--- src/rtl/bsg_dramsim3_pkg.sv ---
// Shared types and field-position helpers for the DRAMsim3 address unmapper.
// Latency: n/a (package only).
// Backpressure: n/a (package only).
package bsg_dramsim3_pkg;

  // Address-to-DRAM mapping modes, named MSB-first.
  typedef enum logic [1:0] {
    e_ro_ra_bg_ba_co_ch = 2'd0,
    e_ro_ra_bg_ba_ch_co = 2'd1,
    e_ro_ch_ra_ba_bg_co = 2'd2
  } bsg_dramsim3_map_e;

  // Never returns zero, so it is always usable as a port width.
  function automatic int bsg_dramsim3_safe_clog2(input int n);
    return (n <= 1) ? 1 : $clog2(n);
  endfunction

  // Exact field width; zero for a single-entry dimension.
  function automatic int bsg_dramsim3_lg(input int n);
    return (n <= 1) ? 0 : $clog2(n);
  endfunction

  // Lowest channel-bit position in the flat address for a given mode.
  function automatic int bsg_dramsim3_ch_pos(input bsg_dramsim3_map_e m,
                                             input int off_w, input int co_w,
                                             input int bg_w, input int ba_w,
                                             input int ra_w);
    case (m)
      e_ro_ra_bg_ba_ch_co: return off_w + co_w;
      e_ro_ch_ra_ba_bg_co: return off_w + co_w + bg_w + ba_w + ra_w;
      default:             return off_w;
    endcase
  endfunction

  // Position of bank-group bits once the channel bits have been squeezed out
  // of an e_ro_ch_ra_ba_bg_co address (bg sits directly above the column).
  function automatic int bsg_dramsim3_bg_pos(input int off_w, input int co_w);
    return off_w + co_w;
  endfunction

  // Position of bank bits in the same squeezed e_ro_ch_ra_ba_bg_co address.
  function automatic int bsg_dramsim3_ba_pos(input int off_w, input int co_w,
                                             input int bg_w);
    return off_w + co_w + bg_w;
  endfunction

endpackage

--- src/rtl/bsg_dramsim3_addr_decode.sv ---
// Combinational split of a flat address into channel id and channel address.
// Latency: 0 cycles (pure combinational).
// Backpressure: none; the caller registers the result.
// Ports: mode_i selects the mapping, addr_i is the flat byte address,
//        ch_id_o/ch_addr_o/misaligned_o are the decoded fields.
module bsg_dramsim3_addr_decode
  import bsg_dramsim3_pkg::*;
  #(parameter int channel_addr_width_p = 31
   ,parameter int data_width_p         = 64
   ,parameter int num_channels_p       = 2
   ,parameter int num_columns_p        = 1024
   ,parameter int num_rows_p           = 16384
   ,parameter int num_ba_p             = 4
   ,parameter int num_bg_p             = 4
   ,parameter int num_ranks_p          = 1
   ,localparam int lg_num_channels_lp  = bsg_dramsim3_lg(num_channels_p)
   ,localparam int lg_ch_w_lp          = bsg_dramsim3_safe_clog2(num_channels_p)
   ,localparam int addr_width_lp       = lg_num_channels_lp + channel_addr_width_p
   )
  (input  bsg_dramsim3_map_e                 mode_i
  ,input  logic [addr_width_lp-1:0]          addr_i
  ,output logic [lg_ch_w_lp-1:0]             ch_id_o
  ,output logic [channel_addr_width_p-1:0]   ch_addr_o
  ,output logic                              misaligned_o
  );

  localparam int off_w_lp = bsg_dramsim3_safe_clog2(data_width_p/8);
  localparam int co_w_lp  = bsg_dramsim3_lg(num_columns_p);
  localparam int ba_w_lp  = bsg_dramsim3_lg(num_ba_p);
  localparam int bg_w_lp  = bsg_dramsim3_lg(num_bg_p);
  localparam int ra_w_lp  = bsg_dramsim3_lg(num_ranks_p);
  localparam int ro_w_lp  = bsg_dramsim3_lg(num_rows_p);

  localparam int pos_co_ch_lp = bsg_dramsim3_ch_pos(e_ro_ra_bg_ba_co_ch, off_w_lp, co_w_lp, bg_w_lp, ba_w_lp, ra_w_lp);
  localparam int pos_ch_co_lp = bsg_dramsim3_ch_pos(e_ro_ra_bg_ba_ch_co, off_w_lp, co_w_lp, bg_w_lp, ba_w_lp, ra_w_lp);
  localparam int pos_ro_ch_lp = bsg_dramsim3_ch_pos(e_ro_ch_ra_ba_bg_co, off_w_lp, co_w_lp, bg_w_lp, ba_w_lp, ra_w_lp);

  // Source positions inside the squeezed e_ro_ch_ra_ba_bg_co address.
  localparam int bg_src_lp = bsg_dramsim3_bg_pos(off_w_lp, co_w_lp);
  localparam int ba_src_lp = bsg_dramsim3_ba_pos(off_w_lp, co_w_lp, bg_w_lp);
  localparam int ra_src_lp = ba_src_lp + ba_w_lp;
  localparam int ro_src_lp = ra_src_lp + ra_w_lp;

  // Destination positions in channel-address order ro|ra|bg|ba|co|offset.
  localparam int ba_dst_lp = off_w_lp + co_w_lp;
  localparam int bg_dst_lp = ba_dst_lp + ba_w_lp;
  localparam int ra_dst_lp = bg_dst_lp + bg_w_lp;
  localparam int ro_dst_lp = ra_dst_lp + ra_w_lp;

  typedef logic [addr_width_lp-1:0] flat_t;

  function automatic flat_t mask(input int n);
    flat_t m;
    m = '0;
    for (int i = 0; i < addr_width_lp; i++) begin
      if (i < n) m[i] = 1'b1;
    end
    return m;
  endfunction

  // Remove the channel bits at position p, closing the gap.
  function automatic flat_t squeeze(input flat_t a, input int p);
    return (a & mask(p)) | ((a >> (p + lg_num_channels_lp)) << p);
  endfunction

  flat_t sq;
  flat_t flat;
  flat_t chf;

  always_comb begin
    sq   = '0;
    flat = '0;
    chf  = '0;
    case (mode_i)
      e_ro_ra_bg_ba_ch_co: begin
        chf  = (addr_i >> pos_ch_co_lp) & mask(lg_num_channels_lp);
        flat = squeeze(addr_i, pos_ch_co_lp);
      end
      e_ro_ch_ra_ba_bg_co: begin
        chf  = (addr_i >> pos_ro_ch_lp) & mask(lg_num_channels_lp);
        sq   = squeeze(addr_i, pos_ro_ch_lp);
        // bg sits below ba in this layout; channel order wants ba lowest.
        flat = (((sq >> off_w_lp)  & mask(co_w_lp)) << off_w_lp)
             | (((sq >> ba_src_lp) & mask(ba_w_lp)) << ba_dst_lp)
             | (((sq >> bg_src_lp) & mask(bg_w_lp)) << bg_dst_lp)
             | (((sq >> ra_src_lp) & mask(ra_w_lp)) << ra_dst_lp)
             | (((sq >> ro_src_lp) & mask(ro_w_lp)) << ro_dst_lp);
      end
      default: begin
        chf  = (addr_i >> pos_co_ch_lp) & mask(lg_num_channels_lp);
        flat = squeeze(addr_i, pos_co_ch_lp);
      end
    endcase
    // Byte-offset bits never reach the channel address.
    flat = flat & ~mask(off_w_lp);
  end

  assign ch_id_o      = lg_ch_w_lp'(chf);
  assign ch_addr_o    = channel_addr_width_p'(flat);
  assign misaligned_o = |addr_i[off_w_lp-1:0];

endmodule

--- src/rtl/bsg_dramsim3_unmap_pipe.sv ---
// Unmaps flat addresses to (channel, channel address) with a runtime-selectable mode.
// Latency: 1 cycle from accepted request to v_o.
// Backpressure: valid-ready both sides; a mode change drains the output stage first.
// Ports: clk_i/reset_n_i (async active-low); cfg_v_i/cfg_mode_i/cfg_yumi_o mode change;
//        v_i/addr_i/ready_o request in; v_o/ch_id_o/ch_addr_o/misaligned_o/ready_i result out;
//        mode_o active mode. Define BSG_DRAMSIM3_UNMAP_STATS_EN to add stats_o and
//        misaligned_cnt_o saturating counters of completed output handshakes.
module bsg_dramsim3_unmap_pipe
  import bsg_dramsim3_pkg::*;
  #(parameter int channel_addr_width_p = 31
   ,parameter int data_width_p         = 64
   ,parameter int num_channels_p       = 2
   ,parameter int num_columns_p        = 1024
   ,parameter int num_rows_p           = 16384
   ,parameter int num_ba_p             = 4
   ,parameter int num_bg_p             = 4
   ,parameter int num_ranks_p          = 1
   ,parameter bsg_dramsim3_map_e init_mode_p = e_ro_ra_bg_ba_co_ch
   ,localparam int lg_num_channels_lp  = bsg_dramsim3_lg(num_channels_p)
   ,localparam int lg_ch_w_lp          = bsg_dramsim3_safe_clog2(num_channels_p)
   ,localparam int addr_width_lp       = lg_num_channels_lp + channel_addr_width_p
   )
  (input  logic                             clk_i
  ,input  logic                             reset_n_i
  ,input  logic                             cfg_v_i
  ,input  bsg_dramsim3_map_e                cfg_mode_i
  ,output logic                             cfg_yumi_o
  ,input  logic                             v_i
  ,input  logic [addr_width_lp-1:0]         addr_i
  ,output logic                             ready_o
  ,output logic                             v_o
  ,output logic [lg_ch_w_lp-1:0]            ch_id_o
  ,output logic [channel_addr_width_p-1:0]  ch_addr_o
  ,output logic                             misaligned_o
  ,input  logic                             ready_i
  ,output bsg_dramsim3_map_e                mode_o
`ifdef BSG_DRAMSIM3_UNMAP_STATS_EN
  ,output logic [num_channels_p-1:0][31:0]  stats_o
  ,output logic [31:0]                      misaligned_cnt_o
`endif
  );

  localparam logic [0:0] state_run   = 1'b0;
  localparam logic [0:0] state_drain = 1'b1;

  logic [0:0]        state_r;
  bsg_dramsim3_map_e mode_r;
  logic              cfg_req;
  logic              mode_legal;
  logic              accept;

  logic [lg_ch_w_lp-1:0]           dec_ch_id;
  logic [channel_addr_width_p-1:0] dec_ch_addr;
  logic                            dec_misaligned;

  bsg_dramsim3_addr_decode
    #(.channel_addr_width_p(channel_addr_width_p)
     ,.data_width_p        (data_width_p)
     ,.num_channels_p      (num_channels_p)
     ,.num_columns_p       (num_columns_p)
     ,.num_rows_p          (num_rows_p)
     ,.num_ba_p            (num_ba_p)
     ,.num_bg_p            (num_bg_p)
     ,.num_ranks_p         (num_ranks_p)
     )
    decode
     (.mode_i      (mode_r)
     ,.addr_i      (addr_i)
     ,.ch_id_o     (dec_ch_id)
     ,.ch_addr_o   (dec_ch_addr)
     ,.misaligned_o(dec_misaligned)
     );

  // cfg_v_i is still high during the acknowledge cycle; that is not a new request.
  assign cfg_req    = cfg_v_i & ~cfg_yumi_o;
  assign ready_o    = (state_r == state_run) & ~cfg_req & (~v_o | ready_i);
  assign accept     = v_i & ready_o;
  assign mode_legal = cfg_mode_i inside {e_ro_ra_bg_ba_co_ch, e_ro_ra_bg_ba_ch_co, e_ro_ch_ra_ba_bg_co};
  assign mode_o     = mode_r;

  always_ff @(posedge clk_i or negedge reset_n_i) begin
    if (!reset_n_i) begin
      state_r    <= state_run;
      mode_r     <= init_mode_p;
      cfg_yumi_o <= 1'b0;
    end else begin
      cfg_yumi_o <= 1'b0;
      case (state_r)
        state_run: begin
          if (cfg_req) state_r <= state_drain;
        end
        default: begin
          // Switch only once the output stage is empty so no result mixes modes.
          if (~v_o) begin
            state_r    <= state_run;
            cfg_yumi_o <= 1'b1;
            if (mode_legal) mode_r <= cfg_mode_i;
          end
        end
      endcase
    end
  end

  always_ff @(posedge clk_i or negedge reset_n_i) begin
    if (!reset_n_i) begin
      v_o          <= 1'b0;
      ch_id_o      <= '0;
      ch_addr_o    <= '0;
      misaligned_o <= 1'b0;
    end else if (accept) begin
      v_o          <= 1'b1;
      ch_id_o      <= dec_ch_id;
      ch_addr_o    <= dec_ch_addr;
      misaligned_o <= dec_misaligned;
    end else if (ready_i) begin
      v_o <= 1'b0;
    end
  end

`ifdef BSG_DRAMSIM3_UNMAP_STATS_EN
  always_ff @(posedge clk_i or negedge reset_n_i) begin
    if (!reset_n_i) begin
      stats_o          <= '0;
      misaligned_cnt_o <= '0;
    end else if (v_o & ready_i) begin
      for (int c = 0; c < num_channels_p; c++) begin
        if ((ch_id_o == lg_ch_w_lp'(c)) && (stats_o[c] != 32'hffff_ffff))
          stats_o[c] <= stats_o[c] + 32'd1;
      end
      if (misaligned_o && (misaligned_cnt_o != 32'hffff_ffff))
        misaligned_cnt_o <= misaligned_cnt_o + 32'd1;
    end
  end
`endif

endmodule

--- config.mk ---
export PLATFORM = ihp-sg13g2
export DESIGN_NAME = bsg_dramsim3_unmap_pipe
export DESIGN_NICKNAME = d
export VERILOG_FILES = /design/src/rtl/bsg_dramsim3_pkg.sv /design/src/rtl/bsg_dramsim3_addr_decode.sv /design/src/rtl/bsg_dramsim3_unmap_pipe.sv
export SDC_FILE = /design/constraint.sdc
export NUM_CORES = 1
export LEC_CHECK = 0
export BUFFER_PORTS_ARGS = -buffer_cell sg13g2_buf_2
export CAP_MARGIN = 20
export CELL_PAD_IN_SITES_DETAIL_PLACEMENT = 0
export CELL_PAD_IN_SITES_GLOBAL_PLACEMENT = 1
export CORE_ASPECT_RATIO = 0.75
export CORE_UTILIZATION = 25
export DETAILED_ROUTE_END_ITERATION = 10
export PLACE_DENSITY = 0.61
export SLEW_MARGIN = 20
export SYNTH_ARGS = -nofsm -noshare
export SYNTH_HDL_FRONTEND = slang
export SYNTH_SLANG_ARGS = --single-unit
--- constraint.sdc ---
create_clock -name clk_i -period 2.55 [get_ports clk_i]
set_input_delay 0.6375 -clock clk_i [delete_from_list [all_inputs] [get_ports clk_i]]
set_output_delay 0.6375 -clock clk_i [all_outputs]
set_load 0.005 [all_outputs]
--- ihp-sg13g2_excerpts/config.mk ---
# From ihp-sg13g2/config.mk (excerpt)
# A value set with ?= is a default, which the design's own settings replace.
export DONT_USE_CELLS += \
sg13g2_lgcp_1 \
sg13g2_sighold \
sg13g2_slgcp_1 \
sg13g2_dfrbp_2
export IO_PLACER_V ?= Metal2
export IO_PLACER_H ?= Metal3
export MIN_ROUTING_LAYER    ?= Metal2
export MAX_ROUTING_LAYER    ?= Metal5
--- ihp-sg13g2_excerpts/tech.lef ---
# From ihp-sg13g2/lef/sg13g2_tech.lef (excerpt)
LAYER Metal2
  TYPE ROUTING ;
  DIRECTION VERTICAL ;
  PITCH 0.48 ;
  WIDTH 0.20 ;
END Metal2
LAYER Metal3
  TYPE ROUTING ;
  DIRECTION HORIZONTAL ;
  PITCH 0.42 ;
  WIDTH 0.20 ;
END Metal3
LAYER Metal4
  TYPE ROUTING ;
  DIRECTION VERTICAL ;
  PITCH 0.48 ;
  WIDTH 0.20 ;
END Metal4
LAYER Metal5
  TYPE ROUTING ;
  DIRECTION HORIZONTAL ;
  PITCH 0.42 ;
  WIDTH 0.20 ;
END Metal5
# From ihp-sg13g2/lef/sg13g2_stdcell.lef (excerpt)
SITE CoreSite
  CLASS CORE ;
  SIZE 0.48 BY 3.78 ;
END CoreSite
--- ihp-sg13g2_excerpts/setRC.tcl ---
# From ihp-sg13g2/setRC.tcl (excerpt)
# kohm/um and pF/um, for estimates until the routed wires are extracted.
set_layer_rc -layer Metal2 -resistance 2.53519E-03 -capacitance 1.69121E-04
set_layer_rc -layer Metal3 -resistance 1.54329E-03 -capacitance 1.82832E-04
set_layer_rc -layer Metal4 -resistance 6.31424E-04 -capacitance 1.66454E-04
set_layer_rc -layer Metal5 -resistance 6.84051E-04 -capacitance 8.57431E-05
set_wire_rc -signal -resistance 2.07259E-03 -capacitance 1.73072E-04
set_wire_rc -clock -resistance 2.48603E-03 -capacitance 1.44812E-04
--- ihp-sg13g2_excerpts/cells.lib ---
/* An excerpt, not the whole library; the values are those that the flow read. Cells: for some kinds
   of gate, the type with the most total area after synthesis of the first run. Some cells of the
   worst setup path after layout of the first run are included. Delay tables are given for some arcs
   of that path. Other cells, attributes and tables are omitted. */
/* ihp-sg13g2/lib/sg13g2_stdcell_typ_1p20V_25C.lib */
library (sg13g2_stdcell_typ_1p20V_25C) {
  delay_model : table_lookup;
  capacitive_load_unit (1,pf);
  leakage_power_unit : "1pW";
  time_unit : "1ns";
  voltage_unit : "1V";
  input_threshold_pct_fall : 50;
  input_threshold_pct_rise : 50;
  nom_temperature : 25;
  nom_voltage : 1.2;
  output_threshold_pct_fall : 50;
  output_threshold_pct_rise : 50;
  slew_lower_threshold_pct_fall : 20;
  slew_lower_threshold_pct_rise : 20;
  slew_upper_threshold_pct_fall : 80;
  slew_upper_threshold_pct_rise : 80;
  operating_conditions (sg13g2_stdcell_typ_1p20V_25C) {
    process : 1;
    temperature : 25;
    voltage : 1.2;
  }
  lu_table_template (TIMING_DELAY_7x7ds1) {
    variable_1 : input_net_transition;
    variable_2 : total_output_net_capacitance;
  }
  cell (sg13g2_buf_2) {
    area : 9.072;
    pin (X) {
      direction : "output";
      function : "A";
      timing () {
        related_pin : "A";
        timing_sense : positive_unate;
        timing_type : combinational;
        cell_fall (TIMING_DELAY_7x7ds1) {
          index_1 ("0.0186, 0.0966, 0.174, 0.3294, 0.6408, 1.263, 2.5074");
          index_2 ("0.001, 0.0468, 0.078, 0.1296, 0.216, 0.36, 0.6");
          values ( \
            "0.0610477, 0.122568, 0.157706, 0.215185, 0.311077, 0.470558, 0.736255", \
            "0.0973287, 0.160149, 0.195372, 0.252816, 0.348678, 0.508213, 0.773823", \
            "0.121182, 0.185907, 0.221283, 0.278717, 0.374545, 0.533945, 0.799671", \
            "0.154834, 0.224317, 0.259635, 0.317004, 0.4127, 0.572011, 0.837483", \
            "0.200369, 0.278554, 0.314848, 0.371552, 0.466412, 0.625818, 0.890958", \
            "0.25536, 0.348347, 0.386094, 0.442896, 0.537948, 0.696205, 0.961124", \
            "0.323575, 0.436744, 0.478766, 0.539276, 0.635419, 0.794093, 1.05872" \
          );
        }
      }
    }
    pin (A) {
      direction : "input";
      capacitance : 0.00261926;
    }
  }
  cell (sg13g2_buf_8) {
    area : 23.5872;
    cell_leakage_power : 692.69;
    pin (X) {
      direction : "output";
      function : "A";
    }
    pin (A) {
      direction : "input";
      capacitance : 0.00856578;
    }
  }
  cell (sg13g2_dfrbpq_1) {
    area : 48.9888;
    cell_leakage_power : 510.516;
    pin (Q) {
      direction : "output";
      function : "IQ";
    }
    pin (CLK) {
      direction : "input";
      capacitance : 0.00276968;
    }
    pin (D) {
      direction : "input";
      capacitance : 0.00141962;
    }
    pin (RESET_B) {
      direction : "input";
      capacitance : 0.00508666;
    }
    ff (IQ,IQN) {
      clear : "RESET_B'";
      clocked_on : "CLK";
      next_state : "D";
    }
  }
  cell (sg13g2_mux2_1) {
    area : 18.144;
    cell_leakage_power : 246.339;
    pin (X) {
      direction : "output";
      function : "(!S*A0)+(S*A1)";
    }
    pin (A0) {
      direction : "input";
      capacitance : 0.00278055;
    }
    pin (A1) {
      direction : "input";
      capacitance : 0.00288461;
    }
    pin (S) {
      direction : "input";
      capacitance : 0.00505031;
    }
  }
  cell (sg13g2_nand2b_1) {
    area : 9.072;
    cell_leakage_power : 128.618;
    pin (Y) {
      direction : "output";
      function : "!(!A_N*B)";
    }
    pin (A_N) {
      direction : "input";
      capacitance : 0.00224218;
    }
    pin (B) {
      direction : "input";
      capacitance : 0.00302537;
    }
  }
  cell (sg13g2_nor2_1) {
    area : 7.2576;
    cell_leakage_power : 82.9235;
    pin (Y) {
      direction : "output";
      function : "!(A+B)";
    }
    pin (A) {
      direction : "input";
      capacitance : 0.00304068;
    }
    pin (B) {
      direction : "input";
      capacitance : 0.00291906;
    }
  }
  cell (sg13g2_nor2b_2) {
    area : 12.7008;
    pin (Y) {
      direction : "output";
      function : "!(A+!B_N)";
      timing () {
        related_pin : "B_N";
        timing_sense : positive_unate;
        timing_type : combinational;
        cell_fall (TIMING_DELAY_7x7ds1) {
          index_1 ("0.0186, 0.0966, 0.174, 0.3294, 0.6408, 1.263, 2.5074");
          index_2 ("0.001, 0.0468, 0.078, 0.1296, 0.216, 0.36, 0.6");
          values ( \
            "0.0700496, 0.129777, 0.165906, 0.225027, 0.323606, 0.48757, 0.760409", \
            "0.10684, 0.167617, 0.203814, 0.262942, 0.361491, 0.525297, 0.798196", \
            "0.131482, 0.193655, 0.229943, 0.288948, 0.387458, 0.551188, 0.823979", \
            "0.167015, 0.232196, 0.268586, 0.327501, 0.425947, 0.58955, 0.86224", \
            "0.215332, 0.287361, 0.323522, 0.382323, 0.480558, 0.643812, 0.916196", \
            "0.274089, 0.357559, 0.395418, 0.454866, 0.552959, 0.715062, 0.986886", \
            "0.34411, 0.448151, 0.490401, 0.55192, 0.649445, 0.813403, 1.08365" \
          );
        }
      }
    }
    pin (A) {
      direction : "input";
      capacitance : 0.00567165;
    }
    pin (B_N) {
      direction : "input";
      capacitance : 0.00268047;
    }
  }
}
---- The excerpt's cells in the synthesized netlist of the first run ----
cells by type
  library cell                   number  area of all instances (µm²)
  dfrbpq_1                       35      1,714.6
  mux2_1                         41      743.9
  buf_8                          3       70.8
  nor2_1                         9       65.3
  nand2b_1                       2       18.1
  nor2b_2                        1       12.7
  buf_2                          1       9.1
  types not in the excerpt (10)  19      205.0
  all cells                      111     2,839.5

---- Slew, load and delay along the final worst setup path of the first run ----
Extracted parasitics: loads include the wires, and delays are computed at the effective capacitance, not at the whole load.
start of the path
  path kind ............................... in2out
  input arrival ........................... 0.6375 ns
arc by arc
  library cell  timing arc  transitions  input wire delay (ns)  input slew (ns)  load capacitance (pF)  cell delay (ns)  output arrival (ns)
  buf_2         A->X        fall->fall   0.0000                 0.0001           0.0044                 0.0570           0.6945
  nor2b_2       B_N->Y      fall->fall   0.0000                 0.0198           0.0142                 0.0877           0.7823
  nor3_1        B->Y        fall->rise   0.0001                 0.0382           0.0048                 0.1117           0.8941
  buf_2         A->X        rise->rise   0.0000                 0.1016           0.0100                 0.1090           1.0032
end of the path
  data arrival time ....................... 1.0033 ns
  data required time ...................... 1.9125 ns
  setup slack ............................. 0.9092 ns

==> tab_implementation.tex, run 1 <==
\begin{tabular}{lr}
\hline
Metric & Value \\
\hline
\multicolumn{2}{l}{\textbf{Run status}} \\
Run status & complete, no violations \\
\multicolumn{2}{l}{\textbf{Yosys}} \\
Top area cells in the synthesized netlist & sg13g2\_dfrbpq\_1 60\%, sg13g2\_mux2\_1 26\%, sg13g2\_buf\_8 2.5\% \\
Share of the yosys chip area belonging to registers & 0.6038 \\
Proportion of netlist area held by the largest area contributor & 0.6038 \\
Synthesized area per cell & 25.58 sq um \\
Number of warning messages in the yosys log & 1 \\
Most used DFF post-synth & sg13g2\_dfrbpq\_1 \\
Register bit count reported by yosys & 35 \\
Largest area contributor in the netlist & sg13g2\_dfrbpq\_1 \\
Post-synthesis cell type count & 17 \\
Area of the mapped netlist & 2840 sq um \\
Post-Synthesis Cells & 111 \\
\multicolumn{2}{l}{\textbf{Routing}} \\
First-pass DRT Iterations & 3 \\
Metal3 WL & 2846 um \\
Metal4 wire length & 0 um \\
Via count & 1029 \\
1st-iter DRT viols & 39 \\
Routed wire length per instance & 29.31 um \\
Total DRC errors in the routed layout & 0 \\
Average via count per standard cell & 5.069 \\
Remaining antenna violation count & 0 \\
Metal2 routed wirelength after detailed routing & 3104 um \\
Wire length reported by the detailed router & 5950 um \\
\multicolumn{2}{l}{\textbf{GRT}} \\
Tot GR Track Use & 0.04230 \\
Leftover overflow at the end of global routing & 0 \\
Global-route wire length before repair & 9000 um \\
Vias in the first global route & 1243 \\
Number of antenna violations at the first check in global routing & 0 \\
Maximum number of pins on one net before global-route repair & 9 \\
\multicolumn{2}{l}{\textbf{Power and ir drop}} \\
Static power due to leakage & 482.2 nW \\
Total power draw & 0.002170 W \\
Power density relative to cell area & 595.2 nW/um\^{}2 \\
Worst vdd rail ir drop & 5.462 mV \\
\multicolumn{2}{l}{\textbf{Cells and area}} \\
Nets & 239 \\
Syn-to-layout area delta & 28.37\% \\
Final core area utilization & 0.3283 \\
ANT cells & 0 \\
Ratio of cells with drive above 1 in the final layout & 0.4286 \\
\multicolumn{2}{l}{\textbf{Clocking}} \\
\# Post-CTS Setup Buffers & 0 \\
Total clock sinks & 35 \\
Clock root buffer & sg13g2\_buf\_4 \\
Clock transition at the register clock pins on the worst setup and hold paths after CTS & 0.04 ns \\
Resize count post-CTS & 0 \\
Worst-Skew Late Latency & 0.22 ns \\
CTS max path bufs & 2 \\
Clock buffer count from CTS & 9 \\
Quantity of hold-fixing buffers added after cts & 0 \\
CTS tree & built \\
Maximum level of the CTS H-tree & 3 \\
\multicolumn{2}{l}{\textbf{STA}} \\
Worst clock skew & 0.002808 ns \\
Worst slew slack as a fraction of its limit & 0.8366 \\
Fin crit period & 1.641 ns \\
Setup TNS after final layout & 0 ns \\
Period utilisation layout & 0.6434 \\
Fmax & 609.5 MHz \\
Least-Margin Pin Slew & 0.4096 ns \\
Pins Over Slew Limit & 0 \\
Pins over their fanout limit & 0 \\
Total count of hold-check failures in the final report & 0 \\
Final setup violating endpoints & 0 \\
Unrepaired setup endpoints after global routing & false \\
\multicolumn{2}{l}{\textbf{Floorplanning}} \\
Initial Utilization & 0.2557 \\
Number of top-level design ports & 77 \\
Core area & 11100 sq um \\
Die Span Y & 127.3 um \\
Site row count & 24 \\
Number of well-tap cells placed & 0 \\
Die X-Extent & 158.1 um \\
Total die area & 20120 sq um \\
\multicolumn{2}{l}{\textbf{Setup path}} \\
Crit path max fanout & 3 \\
Minimum setup slack among reg-to-reg paths & 1.27 ns \\
Worst EP arrival & 1.00 ns \\
Critical R2R Capture & ch\_addr\_o[13]\$\_DFFE\_PN0P\_ \\
Critical Path End Type & output port \\
Crit start category & input port \\
Class of the most critical setup path & input port to output port \\
CP required & 1.91 ns \\
Critical R2R Launch & v\_o\$\_DFFE\_PN0P\_ \\
Cell depth of the worst flop-to-flop path & 4 \\
\multicolumn{2}{l}{\textbf{Placement}} \\
Weighted congestion reported at the end of routability-driven placement & 0.4916 \\
Buffers on Ports & 73 \\
HPWL after detailed placement & 4992 um \\
\multicolumn{2}{l}{\textbf{Job}} \\
Number of max-cap violations & 0 \\
\multicolumn{2}{l}{\textbf{Hold path}} \\
Startpoint of the worst hold path & misaligned\_o\$\_DFFE\_PN0P\_ \\
Count of cells along the worst hold path & 2 \\
HP Class & flip-flop to flip-flop \\
Worst Hold Endpoint & misaligned\_o\$\_DFFE\_PN0P\_ \\
\hline
\end{tabular}
[how the worst max path moves through the flow]
stage                     startpoint                        end  slack (ns)  cells after the start
final                        cfg_v_i                    ready_o        0.91                      4
after global routing         cfg_v_i                    ready_o        0.88                      4
after CTS                    cfg_v_i                    ready_o        0.91                      4
after detailed placement     cfg_v_i  ch_addr_o[13]$_DFFE_PN0P_        0.74                      5
after global placement       cfg_v_i  ch_addr_o[25]$_DFFE_PN0P_        0.78                      5
after floorplan              cfg_v_i  ch_addr_o[10]$_DFFE_PN0P_        1.07                      4
[cell usage in the layout (no fill, tap or decap)]
cell and n:
sg13g2_nor2b_1 1, sg13g2_nor3_1 4, sg13g2_nor4_2 1, sg13g2_xor2_1 1, sg13g2_tielo 3, sg13g2_buf_4 9
sg13g2_buf_2 73, sg13g2_dfrbpq_1 35, sg13g2_inv_1 8, sg13g2_or2_1 1, sg13g2_nor2_1 9, sg13g2_mux2_2 3
sg13g2_nor2b_2 1, sg13g2_nand2b_1 2, sg13g2_mux2_1 41, sg13g2_a21oi_1 1, sg13g2_buf_1 10
[metrics by stage]
| step | setup WS, ns | cell area [sq um] | hold WS [ns] | cells |
|---|---|---|---|---|
| after floorplan | 1.073 | 2854 | 0.2889 | 113 |
| after global placement | 0.7752 | 3487 | 0.2995 | 189 |
| after detailed placement | 0.7367 | 3487 | 0.3017 | 189 |
| after CTS | 0.9057 | 3645 | 0.3166 | 203 |
| after global routing | 0.8824 | 3645 | 0.3305 | 203 |
| final | 0.9092 | 3645 | 0.3133 | 203 |
[kinds of logic (layout without fill, tap and decap cells)]
kind of cell           Yosys count  in the layout  synth area share
AO/OA/AOI/OAI                    1              1          0.003195
XOR/XNOR                         1              1          0.005112
buffers and inverters           10            100           0.04153
flip-flops                      35             35            0.6038
multiplexers                    44             44            0.2831
other                            1              3          0.002556
AND/OR/NAND/NOR                 19             19           0.06070
[state kept, by name, indices dropped and copies added (netlist names)]
signal / count
ch_addr_o: 28
cfg_yumi_o: 1
state_r: 1
mode_o: 2
ch_id_o: 1
v_o: 1
misaligned_o: 1
[area by class of cell]
| type | count | area (sq um) |
|---|---|---|
| clock inverter | 5 | 27.22 |
| sequential | 35 | 1715 |
| timing repair buffer | 83 | 734.8 |
| multi-input combinational | 65 | 999.7 |
| tie | 3 | 21.77 |
| fill | 745 | 7459 |
| inverter | 3 | 16.33 |
| clock buffer | 9 | 130.6 |
[power breakdown]
| part | internal, W | switching [W] |
|---|---|---|
| sequential | 0.00111 | 0.0000984 |
| clock | 0.000135 | 0.000129 |
| combinational | 0.000450 | 0.000242 |
[worst max-delay path, stage by stage]
cell	delay (ns)
sg13g2_buf_2	0.06
sg13g2_nor2b_2	0.09
sg13g2_nor3_1	0.11
sg13g2_buf_2	0.11
[Yosys cell counts, types with 2 or more instances]
| cell type | count |
|---|---|
| sg13g2_mux2_2 | 3 |
| sg13g2_nor3_1 | 4 |
| sg13g2_mux2_1 | 41 |
| sg13g2_inv_1 | 3 |
| sg13g2_dfrbpq_1 | 35 |
| sg13g2_buf_8 | 3 |
| sg13g2_nor2_1 | 9 |
| sg13g2_nand2b_1 | 2 |
| sg13g2_buf_1 | 3 |
[metal layers]
layer | part of all wire | track usage | vias up
Metal5 | 0 | 0 | -
Metal4 | 0 | 0 | 0
Metal3 | 0.48 | 0.07620 | 0
Metal2 | 0.52 | 0.09470 | 440
Metal1 | - | - | 589
No activity file was read; power rests on OpenSTA's default activity.
==> run 2: changes to the inputs <==
Clock period 2.55 ns to 1.6 ns, I/O delays scaled along.
==> tab_implementation.tex, run 2 (synthesis results as in run 1) <==
\begin{tabular}{lr}
\hline
Metric & Value \\
\hline
\multicolumn{2}{l}{\textbf{Routing}} \\
Metal2 routed wirelength after detailed routing & 3142 um (+1.2\%) \\
Metal3 WL & 2865 um (+0.67\%) \\
First-pass DRT Iterations & 3 (unchanged) \\
Average via count per standard cell & 5.141 (+1.4\%) \\
Total DRC errors in the routed layout & 0 (unchanged) \\
Metal4 wire length & 1 um (+1 um) \\
Via count & 1059 (+2.9\%) \\
Routed wire length per instance & 29.17 um (-0.48\%) \\
Remaining antenna violation count & 0 (unchanged) \\
1st-iter DRT viols & 44 (+13\%) \\
Wire length reported by the detailed router & 6009 um (+0.99\%) \\
\multicolumn{2}{l}{\textbf{Setup path}} \\
CP required & 1.71 ns (-0.20 ns) \\
Class of the most critical setup path & flip-flop to flip-flop \\
Worst EP arrival & 1.30 ns (+0.30 ns) \\
Crit start category & flip-flop \\
Critical Path End Type & flip-flop \\
Crit path max fanout & 6 (+3) \\
\multicolumn{2}{l}{\textbf{STA}} \\
Period utilisation layout & 0.7436 \\
Final worst-path setup slack & 0.4103 ns (-0.4989 ns) \\
Worst clock skew & 0.003601 ns (+0.0007936 ns) \\
Least-Margin Pin Slew & 0.3206 ns (-0.08906 ns) \\
Fmax & 840.5 MHz \\
Unrepaired setup endpoints after global routing & false \\
Fin crit period & 1.190 ns \\
Final setup violating endpoints & 0 (unchanged) \\
Pins over their fanout limit & 0 (unchanged) \\
Total count of hold-check failures in the final report & 0 (unchanged) \\
Setup TNS after final layout & 0 ns (unchanged) \\
Worst slew slack as a fraction of its limit & 0.8722 (+0.03552) \\
Pins Over Slew Limit & 0 (unchanged) \\
\multicolumn{2}{l}{\textbf{Clocking}} \\
Maximum level of the CTS H-tree & 3 (unchanged) \\
Worst-Skew Late Latency & 0.22 ns (about the same) \\
Clock root buffer & sg13g2\_buf\_4 \\
Quantity of hold-fixing buffers added after cts & 0 (unchanged) \\
Clock buffer count from CTS & 9 (unchanged) \\
CTS max path bufs & 2 (unchanged) \\
Resize count post-CTS & 0 (unchanged) \\
\# Post-CTS Setup Buffers & 0 (unchanged) \\
CTS tree & built \\
Clock transition at the register clock pins on the worst setup and hold paths after CTS & 0.04 ns (about the same) \\
Total clock sinks & 35 (unchanged) \\
\multicolumn{2}{l}{\textbf{Power and ir drop}} \\
Worst vdd rail ir drop & 9.372 mV (+72\%) \\
Internal power consumption & 0.002723 W (+60\%) \\
Part of the power in combinational logic & 0.323 (+0.004) \\
Net switching power of the design & 0.0007510 W (+60\%) \\
Power density relative to cell area & 946.0 nW/um\^{}2 (+59\%) \\
Static power due to leakage & 483.2 nW (+0.20\%) \\
Total power draw & 0.003474 W (+60\%) \\
Proportion of power drawn by flip-flops and latches & 0.556 (-0.003) \\
Share of total power consumed by net switching & 0.2162 (about the same) \\
Clock network power share & 0.121 (about the same) \\
\multicolumn{2}{l}{\textbf{Floorplanning}} \\
Total die area & 20120 sq um (unchanged) \\
Core area & 11100 sq um (unchanged) \\
Initial Utilization & 0.2557 (unchanged) \\
Die Span Y & 127.3 um (unchanged) \\
Number of well-tap cells placed & 0 (unchanged) \\
Number of top-level design ports & 77 (unchanged) \\
Die X-Extent & 158.1 um (unchanged) \\
Site row count & 24 (unchanged) \\
\multicolumn{2}{l}{\textbf{Placement}} \\
Weighted congestion reported at the end of routability-driven placement & 0.4875 (-0.83\%) \\
Worst slack, placed & 0.2425 ns (-0.4942 ns) \\
Cells after DPL & 192 (+1.6\%) \\
HPWL after detailed placement & 5067 um (+1.5\%) \\
Buffers on Ports & 73 (unchanged) \\
\multicolumn{2}{l}{\textbf{GRT}} \\
Tot GR Track Use & 0.04175 (-0.0005513) \\
Global-route wire length before repair & 8712 um (-3.2\%) \\
Leftover overflow at the end of global routing & 0 (unchanged) \\
Maximum number of pins on one net before global-route repair & 9 (unchanged) \\
Number of antenna violations at the first check in global routing & 0 (unchanged) \\
Vias in the first global route & 1233 (-0.80\%) \\
\multicolumn{2}{l}{\textbf{Run status}} \\
Run status & complete, no violations \\
\multicolumn{2}{l}{\textbf{Hold path}} \\
HP Class & flip-flop to flip-flop \\
\multicolumn{2}{l}{\textbf{Cells and area}} \\
Number of flip-flops under the largest register name & 28 (unchanged) \\
Ratio of cells with drive above 1 in the final layout & 0.4369 (+0.008322) \\
Final core area utilization & 0.3307 (+0.002451) \\
Multi-input gate area in the final layout & 999.7 sq um (unchanged) \\
Post-route non-filler standard cell count & 206 (+1.5\%) \\
Leading cell types in the layout, fill and taps excluded & 76 x sg13g2\_buf\_2, 41 x sg13g2\_mux2\_1, 35 x sg13g2\_dfrbpq\_1 \\
ANT cells & 0 (unchanged) \\
Leading cell type in the layout, fill and taps excluded & sg13g2\_buf\_2 \\
Register with the most flip-flops & ch\_addr\_o \\
Fill count & 736 (-1.2\%) \\
Area used by sequential logic in the layout & 1715 sq um (unchanged) \\
Syn-to-layout area delta & 29.33\% \\
Nets & 242 (+1.3\%) \\
\multicolumn{2}{l}{\textbf{Job}} \\
Number of max-cap violations & 0 (unchanged) \\
\hline
\end{tabular}
-- run 2: critical path, stage by stage, from the launching register on --
cell	delay, ns
sg13g2_dfrbpq_1	0.23
sg13g2_xor2_1	0.32
sg13g2_buf_2	0.21
sg13g2_mux2_1	0.18
sg13g2_mux2_2	0.13
-- run 2: path summary, 6_finish.rpt --
| check | from | to | slack [ns] | cells past startpoint |
|---|---|---|---|---|
| worst max-delay path | mode_o[0]$_DFFE_PN0P_ | ch_addr_o[6]$_DFFE_PN0P_ | 0.41 | 4 |
| worst min-delay path | misaligned_o$_DFFE_PN0P_ | misaligned_o$_DFFE_PN0P_ | 0.32 | 2 |
| worst max register to register | mode_o[0]$_DFFE_PN0P_ | ch_addr_o[6]$_DFFE_PN0P_ | 0.41 | 4 |
| worst min register to register | misaligned_o$_DFFE_PN0P_ | misaligned_o$_DFFE_PN0P_ | 0.32 | 2 |
| max in group asynchronous | reset_n_i | ch_addr_o[30]$_DFFE_PN0P_ | 0.91 | 2 |
| min in group asynchronous | reset_n_i | ch_addr_o[13]$_DFFE_PN0P_ | 0.40 | 1 |
-- run 2: stage by stage --
| stage | cell area (sq um) | hold WS [ns] |
|---|---|---|
| floorplan | 2854 | 0.2889 |
| global placement | 3514 | 0.2968 |
| detailed placement | 3514 | 0.3041 |
| CTS | 3672 | 0.3185 |
| global route | 3672 | 0.3284 |
| finish | 3672 | 0.3153 |
-- run 2: cell type report --
| type | count | share of cell area |
|---|---|---|
| flip-flops and latches | 35 | 0.4669 |
| clock buffers | 9 | 0.03557 |
| multi-input cells | 65 | 0.2722 |
| repair buffers | 86 | 0.2075 |
| clock inverters | 5 | 0.007411 |
| tie cells | 3 | 0.005929 |
| inverters | 3 | 0.004447 |
-- run 2: power by group through the flow --
| stage | Clock, W | Sequential [W] | Combinational (W) |
|---|---|---|---|
| after floorplan | 0 | 0.00193 | 0.000692 |
| after global placement | 0 | 0.00196 | 0.00115 |
| after detailed placement | 0 | 0.00195 | 0.00116 |
| after CTS | 0.000437 | 0.00194 | 0.00116 |
| after global routing | 0.000476 | 0.00197 | 0.00125 |
| final | 0.000421 | 0.00193 | 0.00112 |
-- run 2: routing by layer --
| metal | global-route usage | vias to the layer above | part of all wire |
|---|---|---|---|
| Metal1 | - | 598 | - |
| Metal2 | 0.09561 | 459 | 0.52 |
| Metal3 | 0.07353 | 2 | 0.48 |
| Metal4 | 0 | 0 | 0.00017 |
| Metal5 | 0 | - | 0 |
==> run 3: changes to the inputs <==
Clock period 1.6 ns to 1.1 ns, I/O delays scaled along.
==> tab_implementation.tex, run 3 (synthesis results as in run 1) <==
\begin{tabular}{lr}
\hline
Metric & Value \\
\hline
\multicolumn{2}{l}{\textbf{Floorplanning}} \\
Total die area & 20120 sq um (unchanged) \\
Number of well-tap cells placed & 0 (unchanged) \\
Die X-Extent & 158.1 um (unchanged) \\
Die Span Y & 127.3 um (unchanged) \\
Initial Utilization & 0.2557 (unchanged) \\
Core area & 11100 sq um (unchanged) \\
Number of top-level design ports & 77 (unchanged) \\
Site row count & 24 (unchanged) \\
\multicolumn{2}{l}{\textbf{Placement}} \\
HPWL after detailed placement & 5126 um (+1.2\%) \\
Cells after DPL & 196 (+2.1\%) \\
Worst slack, placed & -0.001343 ns (-0.2438 ns) \\
Weighted congestion reported at the end of routability-driven placement & 0.4868 (-0.14\%) \\
Area of placed instances & 3605 sq um (+2.6\%) \\
Buffers on Ports & 73 (unchanged) \\
\multicolumn{2}{l}{\textbf{Clocking}} \\
CTS max path bufs & 2 (unchanged) \\
Worst-Skew Late Latency & 0.23 ns (about the same) \\
Quantity of hold-fixing buffers added after cts & 0 (unchanged) \\
CTS tree & built \\
\# Post-CTS Setup Buffers & 0 (unchanged) \\
Clock root buffer & sg13g2\_buf\_4 \\
Maximum level of the CTS H-tree & 3 (unchanged) \\
Total clock sinks & 35 (unchanged) \\
Clock transition at the register clock pins on the worst setup and hold paths after CTS & 0.04 ns (about the same) \\
Clock buffer count from CTS & 9 (unchanged) \\
\multicolumn{2}{l}{\textbf{STA}} \\
Period utilisation layout & 0.9498 \\
Pins over their fanout limit & 0 (unchanged) \\
Total count of hold-check failures in the final report & 0 (unchanged) \\
Pins Over Slew Limit & 0 (unchanged) \\
Worst clock skew & 0.003851 ns (+0.0002497 ns) \\
Setup TNS after final layout & 0 ns (unchanged) \\
Least-Margin Pin Slew & 0.2232 ns (-0.09736 ns) \\
Fmax & 957.2 MHz \\
Final worst-path setup slack & 0.05527 ns (-0.3550 ns) \\
Worst slew slack as a fraction of its limit & 0.9110 (+0.03883) \\
Final setup violating endpoints & 0 (unchanged) \\
Fin crit period & 1.045 ns \\
\multicolumn{2}{l}{\textbf{Routing}} \\
Average via count per standard cell & 5.186 (+0.87\%) \\
Total DRC errors in the routed layout & 0 (unchanged) \\
Remaining antenna violation count & 0 (unchanged) \\
1st-iter DRT viols & 51 (+16\%) \\
Via count & 1089 (+2.8\%) \\
Routed wire length per instance & 29.54 um (+1.3\%) \\
First-pass DRT Iterations & 4 (+1) \\
Wire length reported by the detailed router & 6204 um (+3.2\%) \\
\multicolumn{2}{l}{\textbf{GRT}} \\
Leftover overflow at the end of global routing & 0 (unchanged) \\
Maximum number of pins on one net before global-route repair & 9 (unchanged) \\
Number of antenna violations at the first check in global routing & 0 (unchanged) \\
Tot GR Track Use & 0.04280 (+0.001052) \\
Global-route wire length before repair & 9129 um (+4.8\%) \\
Vias in the first global route & 1309 (+6.2\%) \\
\multicolumn{2}{l}{\textbf{Setup path}} \\
Critical Path Sink & ready\_o \\
Cell depth of the worst flop-to-flop path & 4 (unchanged) \\
Critical R2R Capture & ch\_addr\_o[6]\$\_DFFE\_PN0P\_ \\
Cell family with the largest share of critical-path delay & flip-flops \\
Critical Path End Type & output port \\
Crit path max fanout & 4 (-2) \\
CP required & 0.82 ns (-0.89 ns) \\
Critical-path top delay cell & sg13g2\_dfrbpq\_2 \\
Class of the most critical setup path & flip-flop to output port \\
Total buffers and inverters traversed by the critical path & 2 (+1) \\
Worst path depth & 4 (unchanged) \\
Critical R2R Launch & mode\_o[1]\$\_DFFE\_PN0P\_ \\
List of cells traversed by the critical path & nor2b\_2 > buf\_1 > nor3\_2 > buf\_2 \\
Crit start category & flip-flop \\
Highest cell delay on the worst timing path & 0.20 ns (-0.12 ns) \\
Launch point of the critical path & v\_o\$\_DFFE\_PN0P\_ \\
Minimum setup slack among reg-to-reg paths & 0.16 ns (-0.25 ns) \\
Worst EP arrival & 0.77 ns (-0.53 ns) \\
\multicolumn{2}{l}{\textbf{Cells and area}} \\
Post-route non-filler standard cell count & 210 (+1.9\%) \\
Number of flip-flops under the largest register name & 28 (unchanged) \\
Register with the most flip-flops & ch\_addr\_o \\
Nets & 246 (+1.7\%) \\
Ratio of cells with drive above 1 in the final layout & 0.4524 (+0.01549) \\
Syn-to-layout area delta & 32.97\% \\
Fill count & 722 (-1.9\%) \\
ANT cells & 0 (unchanged) \\
Leading cell types in the layout, fill and taps excluded & 74 x sg13g2\_buf\_2, 41 x sg13g2\_mux2\_1, 34 x sg13g2\_dfrbpq\_1 \\
Area of all placed cells without fillers & 3776 sq um (+2.8\%) \\
Leading cell type in the layout, fill and taps excluded & sg13g2\_buf\_2 \\
\multicolumn{2}{l}{\textbf{Run status}} \\
Run status & complete, no violations \\
\multicolumn{2}{l}{\textbf{Job}} \\
Number of max-cap violations & 0 (unchanged) \\
\multicolumn{2}{l}{\textbf{Hold path}} \\
HP Class & input port to flip-flop \\
\multicolumn{2}{l}{\textbf{Power and ir drop}} \\
Power density relative to cell area & 1372 nW/um\^{}2 (+45\%) \\
Worst vdd rail ir drop & 12.78 mV (+36\%) \\
Static power due to leakage & 480.0 nW (-0.67\%) \\
\hline
\end{tabular}
-- run 3: changes by cell type in the layout (fill, tap and decap cells not counted), sizes merged --
| cell | delta |
|---|---|
| buf | +4 |
-- run 3: area by class of cell --
type,instances,area [sq um],share of cell area
Sequential cell,35,1716,0.4546
Clock inverter,5,27.22,0.007208
Timing Repair Buffer,90,852.8,0.2259
Clock buffer,9,130.6,0.03460
Tie cell,3,21.77,0.005766
Multi-Input combinational cell,65,1011,0.2677
Inverter,3,16.33,0.004325
-- run 3: routing by layer --
metal | vias to the layer above | GRT usage | routed length, um
Metal1 | 607 | - | -
Metal2 | 482 | 0.1006 | 3314
Metal3 | 0 | 0.07335 | 2889
Metal4 | 0 | 0 | 0
Metal5 | - | 0 | 0
-- run 3: worst min path at each step --
stage	startpoint	endpoint	slack [ns]	cells after the start
6_report	addr_i[18]	ch_addr_o[17]$_DFFE_PN0P_	0.24	2
2_1_floorplan	misaligned_o$_DFFE_PN0P_	misaligned_o$_DFFE_PN0P_	0.29	2
5_1_grt	addr_i[18]	ch_addr_o[17]$_DFFE_PN0P_	0.22	2
3_3_place_gp	misaligned_o$_DFFE_PN0P_	misaligned_o$_DFFE_PN0P_	0.30	2
4_1_cts	addr_i[18]	ch_addr_o[17]$_DFFE_PN0P_	0.23	2
3_5_place_dp	misaligned_o$_DFFE_PN0P_	misaligned_o$_DFFE_PN0P_	0.30	2
-- run 3: metrics by stage --
stage          utilization  hold WS [ns]  power, W
2_1_floorplan            -        0.2889  0.003812
3_3_place_gp        0.3247        0.2977  0.004611
3_5_place_dp        0.3247        0.3041  0.004614
4_1_cts             0.3392        0.2296  0.005257
5_1_grt             0.3400        0.2183  0.005491
6_report            0.3400        0.2351  0.005179
-- run 3: timing repair --
item / 4_1_cts / 5_1_grt
hold endpoints to repair: 0 / 0
pin swaps: 0 / 0
endpoints found under the setup margin: 1 / 1
resized for setup: 1 / 2
-- run 3: where the power goes --
part | switching (W) | internal (W) | total, W
Combinational | 0.000618 | 0.00114 | 0.00176
Clock | 0.000313 | 0.000313 | 0.000627
Sequential | 0.000207 | 0.00259 | 0.00279
